**src/rtl/bitmap_fb_pkg.sv**
```systemverilog
// Shared geometry constants, colours and arbiter state encoding for the
// 1-bpp framebuffer scanout path.
package bitmap_fb_pkg;

  localparam int unsigned H_VISIBLE     = 640;
  localparam int unsigned H_TOTAL       = 800;
  localparam int unsigned V_VISIBLE     = 480;
  localparam int unsigned V_TOTAL       = 525;
  localparam int unsigned FB_WORDS      = 1200;
  localparam int unsigned WORDS_PER_ROW = 10;
  localparam int unsigned FETCH_LEAD    = 4;

  localparam logic [23:0] FG_COLOR = 24'hFFFFFF;
  localparam logic [23:0] BG_COLOR = 24'h000000;

  typedef enum logic [1:0] {
    IDLE,
    WRITE,
    FETCH,
    CAPTURE
  } arb_state_e;

endpackage

```
**src/rtl/bitmap_pixel_shifter.sv**
```systemverilog
// Prefetch register, 16-bit pixel shift register and registered colour mux.
// One bitmap pixel spans 4 screen columns; one word spans 64 columns.
module bitmap_pixel_shifter (
  input  logic        i_clk,
  input  logic        i_rst,
  input  logic [9:0]  i_hpos,
  input  logic [9:0]  i_vpos,
  input  logic        i_visible,
  input  logic        i_capture,
  input  logic [15:0] i_rdata,
  output logic [7:0]  o_r,
  output logic [7:0]  o_g,
  output logic [7:0]  o_b,
  output logic        o_visible
);
  import bitmap_fb_pkg::*;

  logic [15:0] prefetch_q, prefetch_d;
  logic [15:0] shift_q, shift_d;
  logic [23:0] rgb_q, rgb_d;
  logic        vis_q;
  logic        load, shift, pixel;

  // Load/shift control, current pixel selection and colour mux.
  always_comb begin
    load  = (i_hpos[5:0] == 6'd0) && (i_hpos < 10'(H_VISIBLE)) &&
            (i_vpos < 10'(V_VISIBLE));
    shift = (i_hpos[1:0] == 2'd3);
    // On a load cycle the word is only entering the shift register, so the
    // first pixel is taken straight from the prefetch MSB to keep 1-cycle latency.
    pixel = load ? prefetch_q[15] : shift_q[15];

    prefetch_d = i_capture ? i_rdata : prefetch_q;

    shift_d = shift_q;
    if (load) begin
      shift_d = prefetch_q;
    end else if (shift) begin
      shift_d = {shift_q[14:0], 1'b0};
    end

    rgb_d = '0;
    if (i_visible) begin
      rgb_d = pixel ? FG_COLOR : BG_COLOR;
    end
  end

  // Pixel data and colour registers.
  always_ff @(posedge i_clk) begin
    if (i_rst) begin
      prefetch_q <= '0;
      shift_q    <= '0;
      rgb_q      <= '0;
      vis_q      <= 1'b0;
    end else begin
      prefetch_q <= prefetch_d;
      shift_q    <= shift_d;
      rgb_q      <= rgb_d;
      vis_q      <= i_visible;
    end
  end

  assign o_r       = rgb_q[23:16];
  assign o_g       = rgb_q[15:8];
  assign o_b       = rgb_q[7:0];
  assign o_visible = vis_q;

endmodule

```
**src/rtl/bitmap_fb_scanout_arbiter.sv**
```systemverilog
// Single-port framebuffer RAM owner: schedules display prefetch reads just
// ahead of the beam and hands every other RAM cycle to one valid/ready writer.
module bitmap_fb_scanout_arbiter (
  input  logic        i_clk,
  input  logic        i_rst,
  input  logic [9:0]  i_hpos,
  input  logic [9:0]  i_vpos,
  input  logic        i_visible,
  input  logic        i_wr_valid,
  input  logic [10:0] i_wr_addr,
  input  logic [15:0] i_wr_data,
  output logic        o_wr_ready,
  output logic        o_wr_err,
  output logic [10:0] o_ram_addr,
  output logic        o_ram_we,
  output logic [15:0] o_ram_wdata,
  input  logic [15:0] i_ram_rdata,
  output logic [7:0]  o_r,
  output logic [7:0]  o_g,
  output logic [7:0]  o_b,
  output logic        o_visible
);
  import bitmap_fb_pkg::*;

  logic [9:0]  next_v, lead_h, fetch_v;
  logic        line_slot, wrap_slot, fetch_slot;
  logic [10:0] fetch_row, fetch_word, fetch_addr;
  logic        wr_addr_ok, capture;
  arb_state_e  state_q, state_d;

  // Fetch slot decode and fetch address generation (row*10 + word).
  always_comb begin
    next_v     = (i_vpos == 10'(V_TOTAL - 1)) ? '0 : i_vpos + 10'd1;
    lead_h     = i_hpos + 10'(FETCH_LEAD);
    line_slot  = (i_vpos < 10'(V_VISIBLE)) && (lead_h[5:0] == 6'd0) &&
                 (i_hpos < 10'(H_VISIBLE - 64));
    wrap_slot  = (i_hpos == 10'(H_TOTAL - FETCH_LEAD)) &&
                 (next_v < 10'(V_VISIBLE));
    fetch_slot = line_slot || wrap_slot;
    fetch_v    = wrap_slot ? next_v : i_vpos;
    fetch_row  = 11'(fetch_v >> 2);
    fetch_word = wrap_slot ? '0 : 11'(lead_h >> 6);
    fetch_addr = (fetch_row << 3) + (fetch_row << 1) + fetch_word;
  end

  // Arbiter next state and RAM port / handshake outputs.
  always_comb begin
    state_d     = IDLE;
    o_wr_ready  = 1'b0;
    o_wr_err    = 1'b0;
    o_ram_we    = 1'b0;
    o_ram_addr  = '0;
    o_ram_wdata = '0;
    wr_addr_ok  = (i_wr_addr < 11'(FB_WORDS));
    if (!i_rst) begin
      if (fetch_slot) begin
        state_d    = FETCH;
        o_ram_addr = fetch_addr;
      end else begin
        o_wr_ready = 1'b1;
        if (state_q == FETCH) begin
          state_d = CAPTURE;
        end else if (i_wr_valid) begin
          state_d = WRITE;
        end
        // A writer may share the CAPTURE cycle; the RAM read already happened.
        if (i_wr_valid) begin
          o_ram_addr  = i_wr_addr;
          o_ram_wdata = i_wr_data;
          o_ram_we    = wr_addr_ok;
          o_wr_err    = !wr_addr_ok;
        end
      end
    end
  end

  // Arbiter state register.
  always_ff @(posedge i_clk) begin
    if (i_rst) begin
      state_q <= IDLE;
    end else begin
      state_q <= state_d;
    end
  end

  assign capture = (state_d == CAPTURE);

  bitmap_pixel_shifter u_shifter (
    .i_clk     (i_clk),
    .i_rst     (i_rst),
    .i_hpos    (i_hpos),
    .i_vpos    (i_vpos),
    .i_visible (i_visible),
    .i_capture (capture),
    .i_rdata   (i_ram_rdata),
    .o_r       (o_r),
    .o_g       (o_g),
    .o_b       (o_b),
    .o_visible (o_visible)
  );

endmodule
```
**config.mk**
```make
export PLATFORM = ihp-sg13g2
export DESIGN_NAME = bitmap_fb_scanout_arbiter
export DESIGN_NICKNAME = d
export VERILOG_FILES = /design/src/rtl/bitmap_fb_pkg.sv /design/src/rtl/bitmap_pixel_shifter.sv /design/src/rtl/bitmap_fb_scanout_arbiter.sv
export SDC_FILE = /design/constraint.sdc
export NUM_CORES = 1
export LEC_CHECK = 0
export BUFFER_PORTS_ARGS = -buffer_cell sg13g2_buf_2
export CAP_MARGIN = 25
export CORE_MARGIN = 17
export CORE_UTILIZATION = 50
export CTS_CLUSTER_SIZE = 8
export DETAILED_ROUTE_END_ITERATION = 6
export PLACE_DENSITY = 0.88
export SKIP_CTS_REPAIR_TIMING = 1
export SYNTH_ARGS = -nofsm -noshare
export SYNTH_HDL_FRONTEND = slang
export SYNTH_SLANG_ARGS = --single-unit
```
**constraint.sdc**
```tcl
create_clock -name i_clk -period 3.45 [get_ports i_clk]
set_input_delay 0.69 -clock i_clk [delete_from_list [all_inputs] [get_ports i_clk]]
set_output_delay 0.69 -clock i_clk [all_outputs]
set_load 0.005 [all_outputs]
```
==> out/qor.csv <==
stage,metric,value,unit
floorplan,chipHeight,138.2,um
logic_synthesis,yosysMostFrequentCell,nand2_1,
detailed_routing,final_antenna_net_count,0,
sta,setup_viol,0,
detailed_routing,wire_per_inst,22.15,um
placement,place_inst,557,
logic_synthesis,yosysSeqAreaShare,32.50,%
layout,seq_area,1764,sq um
layout,stdcell_area,6768,sq um
sta,totalNegativeSetupSlack,0,ps
worst_setup_path,crit_path_end_kind,primary output,
logic_synthesis,ys_ff_latch,36,
logic_synthesis,ys_warn_count,1,
placement,globalplace.congestion,0.5595,
logic_synthesis,syn_area,5427,sq um
sta,fmax,0.3011,GHz
worst_setup_path,endpoint,o_ram_addr[8],
detailed_routing,remaining_drc_errors,0,
detailed_routing,wl,12740,um
floorplan,initial_utilization,51.29,%
detailed_routing,drt_pass1_iterations,4,
pwr,fin_total_pwr,914.6,uW
grt,overflow,0,
grt,grt_util_all_layers,8.725,%
detailed_routing,drtIter0Drc,170,
cts,clockRootBuffer,buf_4,
sta,finClkSkew,4.390,ps
sta,final-hold-violation-count,0,
worst_setup_path,startpoint,i_hpos[7],
grt,grt_pass1_vias,3134,
layout,fillCellCount,581,
worst_setup_path,r2r-end,u_shifter.prefetch_q[2],
layout,synthToLayoutAreaGrowth,24.71,%
floorplan,die_w,138.2,um
cts,numCtsBuffers,9,
grt,grt_pass1_wl,19580,um
worst_hold_path,hp-start,u_shifter.shift_q[12],
logic_synthesis,synth_top_flop_cell,dfrbpq_1,
sta,drv_slew,0,
pwr,ir_worst_vdd,2.320,mV
detailed_routing,viasPerCell,5.680,
worst_setup_path,r2r_slack,2370,ps
floorplan,num_rows,27,
worst_setup_path,reg2regPathDepth,6,
cts,cts_tree,built,
sta,slew_headroom,87.70,%
cts,clockBufferDepth,2,
floorplan,taps,0,
logic_synthesis,syn_inst,416,
sta,final.setup.worst_slack,129.0,ps
detailed_routing,wl_metal4,625,um
layout,multi_input_area,3150,sq um
grt,grt_max_degree,9,
layout,fin_cells,575,
cts,cts_max_level,3,
placement,port_buffers,121,
logic_synthesis,yosysTopAreaCellShare,32.50,%
floorplan,boundaryPins,122,
worst_setup_path,worstSetupPathType,in -> out,
sta,finalCriticalPeriod,3321,ps
sta,drv_fanout,0,
worst_setup_path,r2r-start,state_q[0],
logic_synthesis,synth.area.top_cells,"dfrbpq_1, nand2_1, a21oi_1",
worst_hold_path,holdCritPathClass,reg -> reg,
outcome,status,"finished, final reports clean",
worst_setup_path,cp_max_fo,6,
floorplan,dieArea,19090,sq um
floorplan,core,10580,sq um
sta,max_slew.worst_pin.slew,308.4,ps
logic_synthesis,ys_top_cells_by_count,"nand2_1, a21oi_1, buf_1",
detailed_routing,drt-metal2-wl,7171,um
layout,drive_gt1_share,24.87,%
layout,utilization,63.96,%
grt,antenna_found_initial,0,
logic_synthesis,yosysTopAreaCell,dfrbpq_1,
detailed_routing,vias,3266,
layout,diodes,0,
sta,hold_ws,300.9,ps
worst_setup_path,critPathArrivalTime,2630,ps
placement,post_dp_cell_area,6574,sq um
layout,fin_nets,640,
sta,fin_crit_sh,96.26,%
worst_setup_path,critPathLaunchType,input pin,
worst_setup_path,required,2760,ps
pwr,power.density,135.1,nW/um^2
logic_synthesis,synth_cell_types,37,
cts,clk-insertion-delay-late,220,ps
cts,clkTransAtPathRegs,40,ps
detailed_routing,routed-wl-metal3,4941,um
logic_synthesis,syn_avg_cell_area,13.05,sq um
pwr,p_leak,267.8,nW
run,drv_cap,0,
cts,clock_sinks,36,
placement,pre_cts_ws,81.14,ps
placement,hpwl,10680,um
layer usage:
layer   up-vias  GRT usage (%)  share of wire [%]
Metal1     1716              -                  -
Metal2     1459          24.51                 56
Metal3       91          12.03                 39
Metal4        0              0                4.9
Metal5        -              0                  0
registers in the layout, indices dropped and copies added, names as in the netlist:
name,cells
u_shifter.prefetch_q,16
u_shifter.shift_q,16
state_q,2
u_shifter.o_visible,1
u_shifter.rgb_q,1
final cells by class:
cell class	count	share of cell area [%]
inverter	14	1.153
multi-input combinational	319	46.54
timing repair buffer	157	20.13
clock buffer	9	1.930
clock inverter	4	0.3217
tie	36	3.861
sequential	36	26.06
worst min-delay path by stage:
| stage | to | slack, ps | depth (start not counted) |
|---|---|---|---|
| after global placement | u_shifter.shift_q[12] | 290 | 2 |
| after CTS | u_shifter.shift_q[12] | 300 | 2 |
| final | u_shifter.shift_q[12] | 300 | 2 |
| after floorplan | u_shifter.shift_q[14] | 280 | 2 |
| after global routing | u_shifter.shift_q[14] | 310 | 2 |
| after detailed placement | u_shifter.shift_q[12] | 290 | 2 |
cell usage in the layout, fill, tap and decap left out, types with 4 or more instances in the layout:
cell / count
nand2_1: 69
mux2_1: 5
buf_2: 123
o21ai_1: 21
a21oi_1: 46
nand3_1: 15
nor2_1: 23
a21o_1: 6
xnor2_1: 22
a22oi_1: 20
or4_1: 5
buf_4: 9
xor2_1: 4
inv_1: 17
and4_1: 6
nor2b_1: 6
buf_1: 34
nand4_1: 8
tiehi: 36
and2_1: 27
nor3_1: 10
dfrbpq_1: 36
cells by family after synthesis:
family                 Yosys count  share of synthesized area [%]
AO/OA/AOI/OAI                   97                          17.64
multiplexers                     5                          1.672
buffers and inverters           60                          9.363
other                            1                         0.1338
flip-flops                      36                          32.50
XOR/XNOR                        26                          6.955
AND/OR/NAND/NOR                191                          31.73
power breakdown:
group	internal (mW)	switching, mW
Combinational	0.0686	0.0845
Clock	0.0989	0.0959
Sequential	0.566	0.000532
worst max-delay path: stages:
cell      delay, ps
buf_2            80
or4_1           200
or4_1           210
or3_2           230
o21ai_1         130
nand4_1         170
a21o_2          170
or2_1           110
a221oi_1        180
a21o_1          150
or4_1           100
nand4_1         100
buf_2           100
(Power assumes the default switching activity.)
